==> config.mk <==
export PLATFORM = asap7
export DESIGN_NAME = mem_access_ctrl
export DESIGN_NICKNAME = d
export VERILOG_FILES = /design/src/rtl/mem_pkg.sv /design/src/rtl/mem_align_chk.sv /design/src/rtl/mem_access_ctrl.sv
export SDC_FILE = /design/constraint.sdc
export NUM_CORES = 1
export LEC_CHECK = 0
export BUFFER_PORTS_ARGS = -buffer_cell BUFx4_ASAP7_75t_R
export CELL_PAD_IN_SITES_DETAIL_PLACEMENT = 0
export CELL_PAD_IN_SITES_GLOBAL_PLACEMENT = 1
export CORE_MARGIN = 1.5
export CORE_UTILIZATION = 42
export CORNER = WC
export DETAILED_ROUTE_END_ITERATION = 10
export GPL_TIMING_DRIVEN = 0
export PLACE_DENSITY = 0.9
export RECOVER_POWER = 100
export SLEW_MARGIN = 10
export SYNTH_ARGS = -nofsm -noshare
export SYNTH_HDL_FRONTEND = slang
export SYNTH_SLANG_ARGS = --single-unit
==> constraint.sdc <==
# times in ps, capacitances in fF
create_clock -name clk -period 700 [get_ports clk]
set_input_delay 140 -clock clk [delete_from_list [all_inputs] [get_ports clk]]
set_output_delay 140 -clock clk [all_outputs]
set_load 3 [all_outputs]
==> src/rtl/mem_pkg.sv <==
// Shared encodings for the memory access controller: access sizes, R_W sense, FSM states, bus owner.
// Latency: none (types and constants only).
// Backpressure: not applicable.
package mem_pkg;

    localparam logic [1:0] SZ_BYTE = 2'b00;
    localparam logic [1:0] SZ_HALF = 2'b01;
    localparam logic [1:0] SZ_WORD = 2'b10;
    localparam logic [1:0] SZ_RSVD = 2'b11;

    localparam logic RW_READ  = 1'b1;
    localparam logic RW_WRITE = 1'b0;

    // ST_FAULT is only reachable when the MOC timeout is compiled in.
    typedef enum logic [1:0] {
        ST_IDLE  = 2'd0,
        ST_BUS   = 2'd1,
        ST_DONE  = 2'd2,
        ST_FAULT = 2'd3
    } state_t;

    typedef enum logic {
        OWN_IF = 1'b0,
        OWN_D  = 1'b1
    } owner_t;

endpackage

==> src/rtl/mem_align_chk.sv <==
// Checks that a data access size/address pair is naturally aligned and the size is not reserved.
// Latency: purely combinational.
// Backpressure: none.
module mem_align_chk
    import mem_pkg::*;
(
    input  logic [1:0] addr,
    input  logic [1:0] size,
    output logic       legal
);

    // Bytes go anywhere, halfwords need addr[0]=0, words need addr[1:0]=00.
    always_comb begin
        legal = 1'b0;
        case (size)
            SZ_BYTE: legal = 1'b1;
            SZ_HALF: legal = ~addr[0];
            SZ_WORD: legal = (addr == 2'b00);
            default: legal = 1'b0;
        endcase
    end

endmodule

==> src/rtl/mem_access_ctrl.sv <==
// Arbitrates fetch and data requesters onto one RAM port (MOV/R_W/MOC); MEM_TIMEOUT_EN adds a MOC timeout.
// Latency: MOV rises the cycle after a grant; ack (or err) pulses the cycle after MOC (or timeout).
// Backpressure: requesters hold req until ack/err; data beats fetch; BUS waits on MOC (bounded only with timeout).
module mem_access_ctrl
    import mem_pkg::*;
#(
    parameter int AW      = 32,
    parameter int DW      = 32,
    parameter int TIMEOUT = 16
) (
    input  logic          clk,
    input  logic          clr,
    input  logic          if_req,
    input  logic [AW-1:0] if_addr,
    output logic          if_ack,
    output logic [DW-1:0] if_rdata,
    output logic          if_err,
    input  logic          d_req,
    input  logic          d_rw,
    input  logic [1:0]    d_size,
    input  logic [AW-1:0] d_addr,
    input  logic [DW-1:0] d_wdata,
    output logic          d_ack,
    output logic [DW-1:0] d_rdata,
    output logic          d_err,
    output logic          MOV,
    output logic          R_W,
    output logic [AW-1:0] mem_addr,
    output logic [1:0]    mem_size,
    output logic [DW-1:0] mem_wdata,
    input  logic          MOC,
    input  logic [DW-1:0] mem_rdata,
    output logic          busy
);

    // Fetches are always word accesses, so the low two address bits are dropped on the way out.
    localparam logic [AW-1:0] WORD_MASK = {{(AW-2){1'b1}}, 2'b00};

    if (TIMEOUT < 1) begin : g_timeout_range
        $error("mem_access_ctrl: TIMEOUT must be at least 1");
    end

    state_t state;
    owner_t owner;
    logic   d_legal;

`ifdef MEM_TIMEOUT_EN
    // Counts completed BUS cycles without MOC; holds at most TIMEOUT-1.
    localparam int CW = (TIMEOUT > 1) ? $clog2(TIMEOUT) : 1;
    logic [CW-1:0] wait_cnt;
    logic          if_err_q;
    assign if_err = if_err_q;
`else
    assign if_err = 1'b0;
`endif

    mem_align_chk u_align_chk (
        .addr  (d_addr[1:0]),
        .size  (d_size),
        .legal (d_legal)
    );

    assign busy = (state != ST_IDLE);

    // Controller FSM: arbitration, RAM handshake, registered memory-side fields and requester pulses.
    always_ff @(posedge clk) begin
        if (clr) begin
            state     <= ST_IDLE;
            owner     <= OWN_IF;
            MOV       <= 1'b0;
            R_W       <= RW_READ;
            mem_addr  <= '0;
            mem_size  <= '0;
            mem_wdata <= '0;
            if_rdata  <= '0;
            d_rdata   <= '0;
            if_ack    <= 1'b0;
            d_ack     <= 1'b0;
            d_err     <= 1'b0;
`ifdef MEM_TIMEOUT_EN
            wait_cnt  <= '0;
            if_err_q  <= 1'b0;
`endif
        end else begin
            if_ack <= 1'b0;
            d_ack  <= 1'b0;
            d_err  <= 1'b0;
`ifdef MEM_TIMEOUT_EN
            if_err_q <= 1'b0;
`endif
            case (state)
                ST_IDLE: begin
                    if (d_req) begin
                        if (d_legal) begin
                            owner     <= OWN_D;
                            mem_addr  <= d_addr;
                            mem_size  <= d_size;
                            mem_wdata <= d_wdata;
                            R_W       <= d_rw;
                            MOV       <= 1'b1;
                            state     <= ST_BUS;
`ifdef MEM_TIMEOUT_EN
                            wait_cnt  <= '0;
`endif
                        end else begin
                            // Rejected data access also blocks fetch for this cycle.
                            d_err <= 1'b1;
                        end
                    end else if (if_req) begin
                        owner    <= OWN_IF;
                        mem_addr <= if_addr & WORD_MASK;
                        mem_size <= SZ_WORD;
                        R_W      <= RW_READ;
                        MOV      <= 1'b1;
                        state    <= ST_BUS;
`ifdef MEM_TIMEOUT_EN
                        wait_cnt <= '0;
`endif
                    end
                end
                ST_BUS: begin
                    if (MOC) begin
                        // Writes capture too; the requester ignores rdata on a store ack.
                        if (owner == OWN_D) begin
                            d_rdata <= mem_rdata;
                            d_ack   <= 1'b1;
                        end else begin
                            if_rdata <= mem_rdata;
                            if_ack   <= 1'b1;
                        end
                        MOV   <= 1'b0;
                        state <= ST_DONE;
                    end
`ifdef MEM_TIMEOUT_EN
                    else if (wait_cnt == CW'(TIMEOUT - 1)) begin
                        if (owner == OWN_D) begin
                            d_err <= 1'b1;
                        end else begin
                            if_err_q <= 1'b1;
                        end
                        MOV   <= 1'b0;
                        state <= ST_FAULT;
                    end else begin
                        wait_cnt <= wait_cnt + 1'b1;
                    end
`endif
                end
                ST_DONE: begin
                    state <= ST_IDLE;
                end
`ifdef MEM_TIMEOUT_EN
                ST_FAULT: begin
                    state <= ST_IDLE;
                end
`endif
                default: begin
                    state <= ST_IDLE;
                end
            endcase
        end
    end

endmodule

==> summary.md, run 1 <==
| Metric | Value |
|---|---|
| Startpoint of the most critical setup path | state[1] |
| Number of buffers inserted during clock tree synthesis | 17 |
| Instance area at placement | 129 um2 |
| CTS tree | done |
| Yosys Warn Count | 1 |
| Setup repair after global routing missed its margin | false |
| CTS H-tree lvls | 4 |
| Post-cts hold buffer count | 0 |
| Global-route congestion overflow total | 0 |
| Startpoint types | flip-flop |
| M4 WL post-DR | 316 um |
| Wire length on M3 | between 1 and 1.5 mm |
| Worst EP required | about 800 ps |
| Largest incremental delay on the critical path | 120 ps |
| Pin count of the biggest net entering global routing | 17 |
| Finished Layout Cells | ~1200 |
| Power Dens Cells | about 3800 nW/um2 |
| Core region area | ~230 um2 |
| Transition time at the pin with the least slew margin | 118 ps |
| Fillers | ~1300 |
| Cells traversed along the worst timing path | INVx1 > OR4x1 > BUFx2 > BUFx2 > NAND2x1 > OA211x2 > BUFx2 |
| Overall routing resource usage | approximately 8.8% |
| Total non-filler cell area in the finished layout | between 100 and 150 um2 |
| Horiz. Die Dim | approximately 18 um |
| Detail Placement HPWL | slightly below 2 mm |
| Post-Syn Area | a little under 100 um2 |
| Arrival time of the worst setup path | 574 ps |
| Tightest Hold Check Type | primary input to flip-flop |
| Total nets after synthesis | 915 |
| Pins Over Slew Limit | 0 |
| Result of the run | complete, no violations |
| Most common cell on crit path | BUFx2_ASAP7_75t_R |
| DRC violations left | 0 |
| Effective utilization at floorplan | a little over two fifths |
| DP Cell Count | around 1200 |
| Fin Clk Skew | 7.00 ps |
| Number of vias after detailed routing | 7277 |
| Number of maximum-capacitance violations | 0 |
| Post-synthesis cell count | 779 |
| Type of the worst setup path | flip-flop to flip-flop |
| WL M2 | a little over 900 um |
| Worst Min Path Start | MOC |
| Number of antenna-violating nets in the routed design | 0 |
| Worst flop-to-flop path startpoint | state[1] |
| Leak Pwr | between 2000 and 2500 nW |
| Final-stage net count | about 1200 |
| Overall power consumption | between 0.5 and 0.6 mW |
| Worst voltage drop across the vdd grid | approximately 1.5 mV |
| Clock buffer depth | 2 |
| Die Footprint | roughly 330 um2 |
| Sequential share of the synthesized area | between 40% and 50% |
| Total of flip-flops plus latches after synthesis | ~140 |
| Share of the core filled with cells | 57.4% |
| Number of standard-cell rows in the floorplan | 56 |
| Most common cell after layout, fill and taps aside | BUFx4_ASAP7_75t_R |
| ANT cells | 0 |
| Final routed wire length divided by cell count | a little over 2 um |
| Number of buffer cells added on primary ports | roughly 270 |
| Post-Route Setup TNS | 0 ps |
| Die height | between 15 and 20 um |
| DRT Pass-1 Iters | 4 |
| Detailed-route vias per instance | just over 6 |
| Commonest cells after routing, fill and taps aside | BUFx4_ASAP7_75t_R (278), INVx1_ASAP7_75t_R (140), DFFHQNx1_ASAP7_75t_R (138) |
| Crit-path slowest cell | DFFHQNx1_ASAP7_75t_R |
| Total I/O pin count | about 270 |
| Final Cycle Share | 67.5% |
| Avg Cell Area, Syn | around 0.13 um2 |
| Final Hold Vio Count | 0 |
| Placer congestion estimate | between 0.5 and 0.6 |
| Ratio of cells with drive above 1 in the final layout | a little under three fifths |
| Worst slew margin relative to its limit | between 60 and 70% |
| TritonCTS sink count | ~140 |
| Area growth from synthesis to layout | 34.5% |
| Final Routed Wirelength | approximately 2.5 mm |
| Number of DRC violations after detailed-routing iteration 0 | between 100 and 150 |
| Total setup buffers inserted after CTS | 0 |
| Via count of the first global-routing pass | roughly 7000 |
| Endpoint kind of the worst setup timing path | flip-flop |
| Setup violators final | 0 |
| Root buffer cell | BUFx4_ASAP7_75t_R |
| Minimum clock period | between 400 and 500 ps |
| Achievable Freq | 2110 MHz |
| Maximum fanout count along the critical path | 10 |
| Number of instances resized during post-cts repair | 0 |
| Latest clock arrival within the worst-skew pair | around 120 ps |
| Clock transition at path regs | approximately 23 ps |
| Global-route wire length before repair | between 3 and 4 mm |
| Count of cell types in the netlist | 25 |
cells in the mapped netlist, drive strengths merged:
cell type,instances,area [um2]
DFFHQN,138,40.2
AND4,2,0.204
BUF,151,14.4
TIELO,1,0.0437
OR4,4,0.408
AOI21,6,0.700
AOI211,30,5.25
OA21,1,0.102
NOR2,4,0.408
AND3,2,0.175
OR3,6,0.525
OA211,127,14.8
AND2,2,0.175
AO21,2,0.190
NAND3,1,0.292
INV,141,6.21
OR2,33,2.89
NAND2,128,11.2
power breakdown:
| group | leakage (nW) | total, mW | internal [mW] | switching [mW] |
|---|---|---|---|---|
| clock network | 107 | 0.187 | 0.105 | 0.0816 |
| logic | 1590 | 0.111 | 0.0608 | 0.0484 |
| registers | 368 | 0.210 | 0.203 | 0.00665 |
| total | 2060 | 0.507 | 0.369 | 0.137 |
layout make-up:
| cell class | count | area [um2] | share of cell area [%] |
|---|---|---|---|
| Clock buffer | 20 | 4.13 | 3.12 |
| Buffer | 151 | 11.8 | 8.90 |
| Timing Repair Buffer | 268 | 27.4 | 20.7 |
| Tap cell | 112 | 3.27 | 2.47 |
| Tie cell | 1 | 0.0437 | 0.0331 |
| Multi-Input combinational cell | 348 | 37.3 | 28.2 |
| Sequential cell | 138 | 40.2 | 30.5 |
| Clock inverter | 12 | 1.87 | 1.41 |
| Inverter | 141 | 6.20 | 4.69 |
critical path, delay by kind of cell (launching register included):
| family | cells | cell delay [ps] |
|---|---|---|
| AOI/OAI and AO/OA | 1 | 41 |
| DFF | 1 | 120 |
| and+or+nand+nor | 2 | 94 |
| buffers and inverters | 4 | 195 |
state kept, by name (all words and copies together), names as in the netlist:
signal     flops
mem_wdata     32
d_err          1
mem_addr      32
MOV            1
if_ack         1
state          2
d_rdata       32
R_W            1
mem_size       2
d_ack          1
owner          1
if_rdata      32
routing by layer:
metal / share of wire (%) / global-route usage [%] / vias up
M4: 13 / 5.67 / 156
M1: - / - / 2971
M7: 0 / 0 / -
M2: 38 / 18.6 / 3696
M6: 0 / 0 / 0
M5: 6.7 / 3.79 / 0
M3: 42 / 15.6 / 454
worst paths after layout:
check                                    to  slack (ps)  cells past startpoint
worst max-delay path            d_rdata[17]         227                      7
worst min-delay path               state[0]          66                      3
worst max register to register  d_rdata[17]         227                      7
worst min register to register  mem_addr[8]          85                      1
cells by family (layout without fill, tap and decap cells):
logic type | after synthesis | after routing | share of synthesized area (%)
DFF | 138 | 138 | 41.0
other | 1 | 1 | 0.0445
buffers and inverters | 292 | 592 | 21.0
AOI/OAI and AO/OA | 166 | 166 | 21.4
and+or+nand+nor | 182 | 182 | 16.6
metrics by stage:
stage	hold WS (ps)	worst slack [ps]
2_1_floorplan	82.5	288
3_3_place_gp	85.3	209
3_5_place_dp	84.8	213
4_1_cts	61.9	228
5_1_grt	59.3	205
6_report	66.2	227
No activity file was read; power rests on OpenSTA's default activity.
==> run 2: changes to the inputs <==
--- a/config.mk
+++ b/config.mk
@@ -5,15 +5,16 @@
 export SDC_FILE = /design/constraint.sdc
 export NUM_CORES = 1
 export LEC_CHECK = 0
+export ABC_AREA = 1
 export BUFFER_PORTS_ARGS = -buffer_cell BUFx4_ASAP7_75t_R
 export CELL_PAD_IN_SITES_DETAIL_PLACEMENT = 0
 export CELL_PAD_IN_SITES_GLOBAL_PLACEMENT = 1
 export CORE_MARGIN = 1.5
-export CORE_UTILIZATION = 42
+export CORE_UTILIZATION = 35
 export CORNER = WC
 export DETAILED_ROUTE_END_ITERATION = 10
 export GPL_TIMING_DRIVEN = 0
-export PLACE_DENSITY = 0.9
+export PLACE_DENSITY = 0.82
 export RECOVER_POWER = 100
 export SLEW_MARGIN = 10
 export SYNTH_ARGS = -nofsm -noshare
==> constraint.sdc (replaced) <==
# times in ps, capacitances in fF
create_clock -name clk -period 420 [get_ports clk]
set_input_delay 84 -clock clk [delete_from_list [all_inputs] [get_ports clk]]
set_output_delay 84 -clock clk [all_outputs]
set_load 3 [all_outputs]
==> run 2 against run 1 <==
Net effect:
- critical path depth is 5 lower
- routed wire length down 3.8%
- synthesized area decreased by 5.6%
- worst hold slack worse by 62 ps
- count of clock-buffer cells in the layout increased by 2
- total power grew 74%
- sequential cell count did not move
==> summary.md, run 2 <==
| Metric | Value |
|---|---|
| Final-stage net count | 1181 (was 1202) |
| Number of buffers inserted during clock tree synthesis | 17 (unchanged) |
| Most common cell after layout, fill and taps aside | BUFx4_ASAP7_75t_R (unchanged) |
| Number of standard-cell rows in the floorplan | 59 (was 56) |
| Tightest Hold Check Type | primary input to flip-flop (unchanged) |
| Predominant post-synthesis flop cell | DFFHQNx1_ASAP7_75t_R (unchanged) |
| Leading cell type by number of instances after synthesis | INVx1_ASAP7_75t_R (unchanged) |
| Detail Placement HPWL | 1.94 mm (was 1.97 mm) |
| Die Footprint | 372 um2 (was 335 um2) |
| CTS H-tree lvls | 4 (unchanged) |
| DP Worst Slack | 11.5 ps (was 213 ps) |
| End of the worst register-to-register path | if_rdata[13] (was d_rdata[17]) |
| Result of the run | complete, no violations (unchanged) |
| Number of cells traversed by the worst register-to-register path | 7 (unchanged) |
| Final Hold Vio Count | 0 (unchanged) |
| Area growth from synthesis to layout | 42.9% (was 34.5%) |
| Number of maximum-capacitance violations | 0 (unchanged) |
| DRT Pass-1 Iters | 4 (unchanged) |
| Setup repair after global routing missed its margin | false (unchanged) |
| Number of instances resized during post-cts repair | 0 (unchanged) |
| Startpoint types | flip-flop (unchanged) |
| Horiz. Die Dim | 19.3 um (was 18.3 um) |
| Placer congestion estimate | 0.538 (about the same) |
| Global-route congestion overflow total | 0 (unchanged) |
| Number of antenna-violating nets in the routed design | 0 (unchanged) |
| Leak Pwr | 1910 nW (was 2060 nW) |
| ANT cells | 0 (unchanged) |
| Sequential share of the synthesized area | 43.4% (was 41.0%) |
| Post-synthesis cell count | 718 (was 779) |
| Post-Syn Area | 92.7 um2 (was 98.2 um2) |
| Ratio of cells with drive above 1 in the final layout | 41.2% (was 57.1%) |
| Global-route wire length before repair | 3.59 mm (was 3.77 mm) |
| Total nets after synthesis | 854 (was 915) |
| Yosys Warn Count | 1 (unchanged) |
| CTS tree | done (unchanged) |
| Die height | 19.3 um (was 18.3 um) |
| Fin Clk Skew | 7.81 ps (was 7.00 ps) |
| Final routed wire length divided by cell count | 2.02 um (was 2.07 um) |
| Final Cycle Share | a little over nine tenths |
| Total setup buffers inserted after CTS | 0 (unchanged) |
| Type of the worst setup path | flip-flop to primary output (was flip-flop to flip-flop) |
| Internal reg-to-reg setup slack | 30 ps (was 227 ps) |
| Pins Over Slew Limit | 0 (unchanged) |
| Effective utilization at floorplan | 35.8% (was 42.7%) |
| Worst voltage drop across the vdd grid | 2.85 mV (was 1.52 mV) |
| Share of the core filled with cells | 51.2% (was 57.4%) |
| Worst EP required | 336 ps (was 801 ps) |
| Avg Cell Area, Syn | 0.129 um2 (was 0.126 um2) |
| Worst slew margin relative to its limit | 59.2% (was 63.3%) |
| Number of buffer cells added on primary ports | 267 (was 268) |
| Pin count of the biggest net entering global routing | 17 (unchanged) |
| Arrival time of the worst setup path | 312 ps (was 574 ps) |
| Largest area contributor in the synthesized netlist | DFFHQNx1_ASAP7_75t_R (unchanged) |
| Setup violators final | 0 (unchanged) |
| Worst flop-to-flop path startpoint | state[0] (was state[1]) |
| Total I/O pin count | 273 (unchanged) |
| TritonCTS sink count | 138 (unchanged) |
| Detailed-route vias per instance | 5.98 (was 6.11) |
| Worst Min Path Start | d_wdata[24] (was MOC) |
| Wire length on M3 | 937 um (was 1.05 mm) |
| WL M2 | 940 um (was 934 um) |
| Latest clock arrival within the worst-skew pair | 123 ps (was 121 ps) |
| Final Worst Setup Slack | 24.2 ps (was 227 ps) |
| Post-Route Setup TNS | 0 ps (unchanged) |
| DP Cell Count | 1103 (was 1159) |
| M4 WL post-DR | 357 um (was 316 um) |
| Maximum fanout count along the critical path | 3 (was 10) |
| Minimum clock period | about 400 ps |
| Top post-synthesis cells by area | DFFHQNx1_ASAP7_75t_R (43%), AOI21x1_ASAP7_75t_R (16%), OAI21x1_ASAP7_75t_R (16%), INVx1_ASAP7_75t_R (6.6%), NOR2x1_ASAP7_75t_R (3.4%) (was DFFHQNx1_ASAP7_75t_R (41%), OA211x2_ASAP7_75t_R (15%), NAND2x1_ASAP7_75t_R (11%), INVx1_ASAP7_75t_R (6.2%), BUFx2_ASAP7_75t_R (6.2%)) |
| Number of vias after detailed routing | 7032 (was 7277) |
| Number of DRC violations after detailed-routing iteration 0 | 83 (was 104) |
| DRC violations left | 0 (unchanged) |
| Fillers | 1421 (was 1280) |
| Final Routed Wirelength | 2.37 mm (was 2.46 mm) |
| Count of cell types in the netlist | 23 (was 25) |
| Worst Hold Path Cells | 3 (unchanged) |
| Via count of the first global-routing pass | 6579 (was 6995) |
| Endpoint kind of the worst setup timing path | primary output (was flip-flop) |
| Power Dens Cells | 6670 nW/um2 (was 3840 nW/um2) |
| Clock transition at path regs | 23 ps (about the same) |
| Async SR Flop Fraction | 0% (unchanged) |
| Combined area of the multi-input logic cells | 41.6 um2 (was 37.3 um2) |
| Root buffer cell | BUFx4_ASAP7_75t_R (unchanged) |
| Commonest cells after routing, fill and taps aside | BUFx4_ASAP7_75t_R (270), INVx1_ASAP7_75t_R (140), DFFHQNx1_ASAP7_75t_R (138) (was BUFx4_ASAP7_75t_R (278), INVx1_ASAP7_75t_R (140), DFFHQNx1_ASAP7_75t_R (138)) |
| Seq. cell area | 40.2 um2 (unchanged) |
| Transition time at the pin with the least slew margin | 130 ps (was 118 ps) |
| Overall routing resource usage | 7.71% (was 8.81%) |
| Total of flip-flops plus latches after synthesis | 138 (unchanged) |
| Most numerous cell types in the synthesized netlist | INVx1_ASAP7_75t_R (140), DFFHQNx1_ASAP7_75t_R (138), AOI21x1_ASAP7_75t_R (131), OAI21x1_ASAP7_75t_R (131), BUFx2_ASAP7_75t_R (37) (was INVx1_ASAP7_75t_R (139), DFFHQNx1_ASAP7_75t_R (138), NAND2x1_ASAP7_75t_R (128)) |
| Finished Layout Cells | 1175 (was 1191) |
| Clock buffer depth | 2 (unchanged) |
| Achievable Freq | between 2000 and 3000 MHz |
| Area share of the leading cell type in the synthesized netlist | 43.4% (was 41.0%) |
| Core region area | 259 um2 (was 230 um2) |
| Destination of the worst hold path | mem_wdata[24] (was state[0]) |
==> run 2: changes by cell type in the layout (fill, tap and decap cells not counted), sizes merged, moves of 32 or more <==
cell / change
AOI21: +125
BUF: -55
NAND2: -119
NOR2: +32
OA211: -127
OAI21: +131
OR2: -32
==> run 2: layout make-up <==
cell class / count / area share [%]
multi-input combinational: 382 / 31.4
inverter: 143 / 4.76
clock inverter: 9 / 0.781
tie: 1 / 0.0330
clock buffer: 22 / 3.84
timing repair buffer: 308 / 22.8
sequential: 138 / 30.4
buffer: 54 / 3.42
tap: 118 / 2.60
==> run 2: cells by family (layout without fill, tap and decap cells) <==
group | Yosys count | after routing | synth area share [%]
other | 1 | 1 | 0.0472
AND/OR/NAND/NOR | 87 | 87 | 8.73
buffers and inverters | 197 | 536 | 11.7
AO/OA/AOI/OAI | 295 | 295 | 36.1
flip-flops | 138 | 138 | 43.4
==> run 2: metal layers <==
layer	up-vias	share of wire (%)	track usage, %
M1	2922	-	-
M2	3537	40	17.1
M3	441	40	12.5
M4	128	15	5.75
M5	2	5.7	3.15
M6	2	0	0
M7	-	0	0
==> run 2: timing repair <==
action	4_1_cts	5_1_grt
hold buffers	15	26
hold endpoints to repair	17	29
setup endpoints to repair	0	0
==> run 2: power by group <==
part	total [mW]	internal (mW)	switching [mW]	leakage, nW
Clock	0.343	0.212	0.130	121
Combinational	0.193	0.0924	0.0992	1420
Sequential	0.349	0.337	0.0109	367
==> run 2: stage by stage <==
step,area [um2],power [mW],hold slack (ps)
after global routing,133,0.910,0.104
after global placement,123,0.549,77.2
final,133,0.884,4.67
after CTS,131,0.888,0.462
after floorplan,92.7,0.471,75.5
after detailed placement,123,0.549,78.1
==> run 2: worst max-delay path by stage <==
stage              from             to  slack, ps  cells past startpoint
2_1_floorplan  state[1]  mem_wdata[26]         62                      7
3_3_place_gp      d_req   mem_addr[16]         11                      8
3_5_place_dp      d_req   mem_addr[19]         12                      8
4_1_cts        state[1]           busy         19                      2
5_1_grt        state[0]   if_rdata[13]         10                      7
6_report       state[1]           busy         24                      2
==> run 2: critical path, cell delays in order (launching register included) <==
cell	delay (ps)
DFFHQNx1_ASAP7_75t_R	98
NAND2x2_ASAP7_75t_R	41
BUFx4_ASAP7_75t_R	49
==> run 3: changes to the inputs <==
--- a/config.mk
+++ b/config.mk
@@ -5,7 +5,6 @@
 export SDC_FILE = /design/constraint.sdc
 export NUM_CORES = 1
 export LEC_CHECK = 0
-export ABC_AREA = 1
 export BUFFER_PORTS_ARGS = -buffer_cell BUFx4_ASAP7_75t_R
 export CELL_PAD_IN_SITES_DETAIL_PLACEMENT = 0
 export CELL_PAD_IN_SITES_GLOBAL_PLACEMENT = 1
@@ -14,7 +13,7 @@
 export CORNER = WC
 export DETAILED_ROUTE_END_ITERATION = 10
 export GPL_TIMING_DRIVEN = 0
-export PLACE_DENSITY = 0.82
+export PLACE_DENSITY = 0.81
 export RECOVER_POWER = 100
 export SLEW_MARGIN = 10
 export SYNTH_ARGS = -nofsm -noshare
==> run 3 against run 2 <==
Net effect:
- final area rose by 0.67%
- combinational power fell by 4%
- sequential share of layout area fell by 0.19 points
- core utilization fell by 2.6 points
- register-to-register slack got worse by 17 ps
- final cell count rose by 2.1%
- critical endpoint is now d_rdata[8]
==> summary.md, run 3 (synthesis gave the netlist of run 1 again) <==
| Metric | Value |
|---|---|
| DRT Pass-1 Iters | 4 (unchanged) |
| Number of standard-cell rows in the floorplan | 61 (was 59) |
| Detail Placement HPWL | 2.02 mm (was 1.94 mm) |
| Number of antenna-violating nets in the routed design | 0 (unchanged) |
| Type of the worst setup path | flip-flop to flip-flop (was flip-flop to primary output) |
| Latest clock arrival within the worst-skew pair | 123 ps (about the same) |
| Number of DRC violations after detailed-routing iteration 0 | 167 (was 83) |
| Number of maximum-capacitance violations | 0 (unchanged) |
| Number of vias after detailed routing | 7341 (was 7032) |
| DRC violations left | 0 (unchanged) |
| Final Cycle Share | 96.9% (was 94.2%) |
| Endpoint kind of the worst setup timing path | flip-flop (was primary output) |
| Worst EP required | 535 ps (was 336 ps) |
| Setup repair after global routing missed its margin | false (unchanged) |
| CTS tree | done (unchanged) |
| TritonCTS sink count | 138 (unchanged) |
| Most common cell after layout, fill and taps aside | BUFx4_ASAP7_75t_R (unchanged) |
| Detailed-route vias per instance | 6.12 (was 5.98) |
| Worst Min Path Start | MOC (was d_wdata[24]) |
| Leak Pwr | 2100 nW (was 1910 nW) |
| Clock transition at path regs | 24 ps (was 23 ps) |
| Die height | 19.8 um (was 19.3 um) |
| Worst Setup EP | d_rdata[8] (was busy) |
| Internal reg-to-reg setup slack | 13 ps (was 30 ps) |
| Minimum clock period | 407 ps (was 396 ps) |
| Achievable Freq | 2460 MHz (was 2530 MHz) |
| Clock buffer depth | 2 (unchanged) |
| Area growth from synthesis to layout | 35.8% (was 42.9%) |
| Commonest cells after routing, fill and taps aside | BUFx4_ASAP7_75t_R (269), INVx1_ASAP7_75t_R (139), DFFHQNx1_ASAP7_75t_R (137) (was BUFx4_ASAP7_75t_R (270), INVx1_ASAP7_75t_R (140), DFFHQNx1_ASAP7_75t_R (138)) |
| Final Hold Vio Count | 0 (unchanged) |
| Transition time at the pin with the least slew margin | 141 ps (was 130 ps) |
| End of the worst register-to-register path | d_rdata[8] (was if_rdata[13]) |
| Share of the core filled with cells | 48.5% (was 51.2%) |
| Startpoint of the most critical setup path | state[1] (unchanged) |
| ANT cells | 0 (unchanged) |
| Pins Over Slew Limit | 0 (unchanged) |
| Result of the run | complete, no violations (unchanged) |
| Number of buffer cells added on primary ports | 268 (was 267) |
| Fin Clk Skew | 8.87 ps (was 7.81 ps) |
| Global-route wire length before repair | 3.85 mm (was 3.59 mm) |
| Instance area at placement | 129 um2 (was 123 um2) |
| CTS H-tree lvls | 4 (unchanged) |
| Fillers | 1459 (was 1421) |
| Pin count of the biggest net entering global routing | 17 (unchanged) |
| Horiz. Die Dim | 19.8 um (was 19.3 um) |
| Total I/O pin count | 273 (unchanged) |
| Setup violators final | 0 (unchanged) |
| Startpoint types | flip-flop (unchanged) |
| Ratio of cells with drive above 1 in the final layout | 57.4% (was 41.2%) |
| Worst voltage drop across the vdd grid | 3.57 mV (was 2.85 mV) |
| Core region area | 275 um2 (was 259 um2) |
| Power Dens Cells | 6670 nW/um2 (about the same) |
| Total non-filler cell area in the finished layout | 133 um2 (about the same) |
| Arrival time of the worst setup path | 522 ps (was 312 ps) |
| Root buffer cell | BUFx4_ASAP7_75t_R (unchanged) |
| Number of buffers inserted during clock tree synthesis | 17 (unchanged) |
| Global-route congestion overflow total | 0 (unchanged) |
| Effective utilization at floorplan | 35.7% (was 35.8%) |
| Tightest Hold Check Type | primary input to flip-flop (unchanged) |
| Worst slew margin relative to its limit | 56.0% (was 59.2%) |
| Final Routed Wirelength | 2.58 mm (was 2.37 mm) |
| Placer congestion estimate | 0.536 (was 0.538) |
| Total setup buffers inserted after CTS | 0 (unchanged) |
| Maximum fanout count along the critical path | 10 (was 3) |
| Die Footprint | 390 um2 (was 372 um2) |
| Overall routing resource usage | 7.88% (was 7.71%) |
| Overall power consumption | 0.890 mW (was 0.884 mW) |
| Final-stage net count | 1202 (was 1181) |
| Final routed wire length divided by cell count | 2.15 um (was 2.02 um) |
| Final hold slack | 10.1 ps (was 4.67 ps) |
| Number of cells traversed by the worst register-to-register path | 6 (was 7) |
| Via count of the first global-routing pass | 7051 (was 6579) |
| Worst flop-to-flop path startpoint | state[1] (was state[0]) |
[run 3: cell count changes in the layout (fill, tap and decap cells not counted), sizes merged, moves of 31 or more]
cell   change
AND2      -31
OA211    +127
BUF       +59
NOR2      -32
AOI21    -125
OR2       +32
NAND2    +119
OAI21    -131
[run 3: worst min-delay path by stage]
stage	endpoint	slack, ps	depth (start not counted)
3_3_place_gp	mem_addr[5]	85	1
4_1_cts	state[0]	7	3
6_report	state[0]	10	3
3_5_place_dp	mem_addr[28]	85	1
2_1_floorplan	mem_addr[10]	82	1
5_1_grt	state[0]	5	3
[run 3: power by group]
part / total, mW / internal (mW) / switching (mW) / leakage, nW
Combinational: 0.186 / 0.102 / 0.0816 / 1600
Sequential: 0.349 / 0.338 / 0.0109 / 368
Clock: 0.355 / 0.222 / 0.133 / 126
[run 3: worst max-delay path, cell delays in order (launching register included)]
cell and delay, ps:
DFFHQNx2_ASAP7_75t_R 111, INVx2_ASAP7_75t_R 25, OR4x1_ASAP7_75t_R 64, BUFx3_ASAP7_75t_R 49
BUFx2_ASAP7_75t_R 58, OA211x2_ASAP7_75t_R 58, BUFx2_ASAP7_75t_R 30
[run 3: metal layers]
layer / up-vias / track usage [%] / wire [um]
M6: 2 / 0 / 0
M7: - / 0 / 0
M3: 449 / 13.6 / 1030
M5: 6 / 3.30 / 190
M1: 2970 / - / -
M4: 154 / 5.45 / 357
M2: 3760 / 16.8 / 997
[run 3: per-stage QoR]
step	TNS, ps	std cells	setup WS (ps)
after detailed placement	-669	1169	-19.3
after global routing	0	1200	1.88
after CTS	0	1200	0.336
after floorplan	0	779	34.9
after global placement	-351	1169	-14.8
final	0	1200	13.1
[run 3: layout make-up]
type / count / area [um2] / share of cell area (%)
sequential: 138 / 40.3 / 30.2
clock inverter: 7 / 0.933 / 0.699
tie: 1 / 0.0437 / 0.0328
clock buffer: 24 / 5.41 / 4.05
timing repair buffer: 268 / 27.4 / 20.5
multi-input combinational: 348 / 37.3 / 28.0
inverter: 141 / 6.21 / 4.66
buffer: 151 / 12.3 / 9.23
tap: 122 / 3.56 / 2.67
[run 3: timing repair]
item | in CTS | in global routing
hold buffers | 0 | 0
gates resized for setup | 0 | 1
setup endpoints to repair | 0 | 48
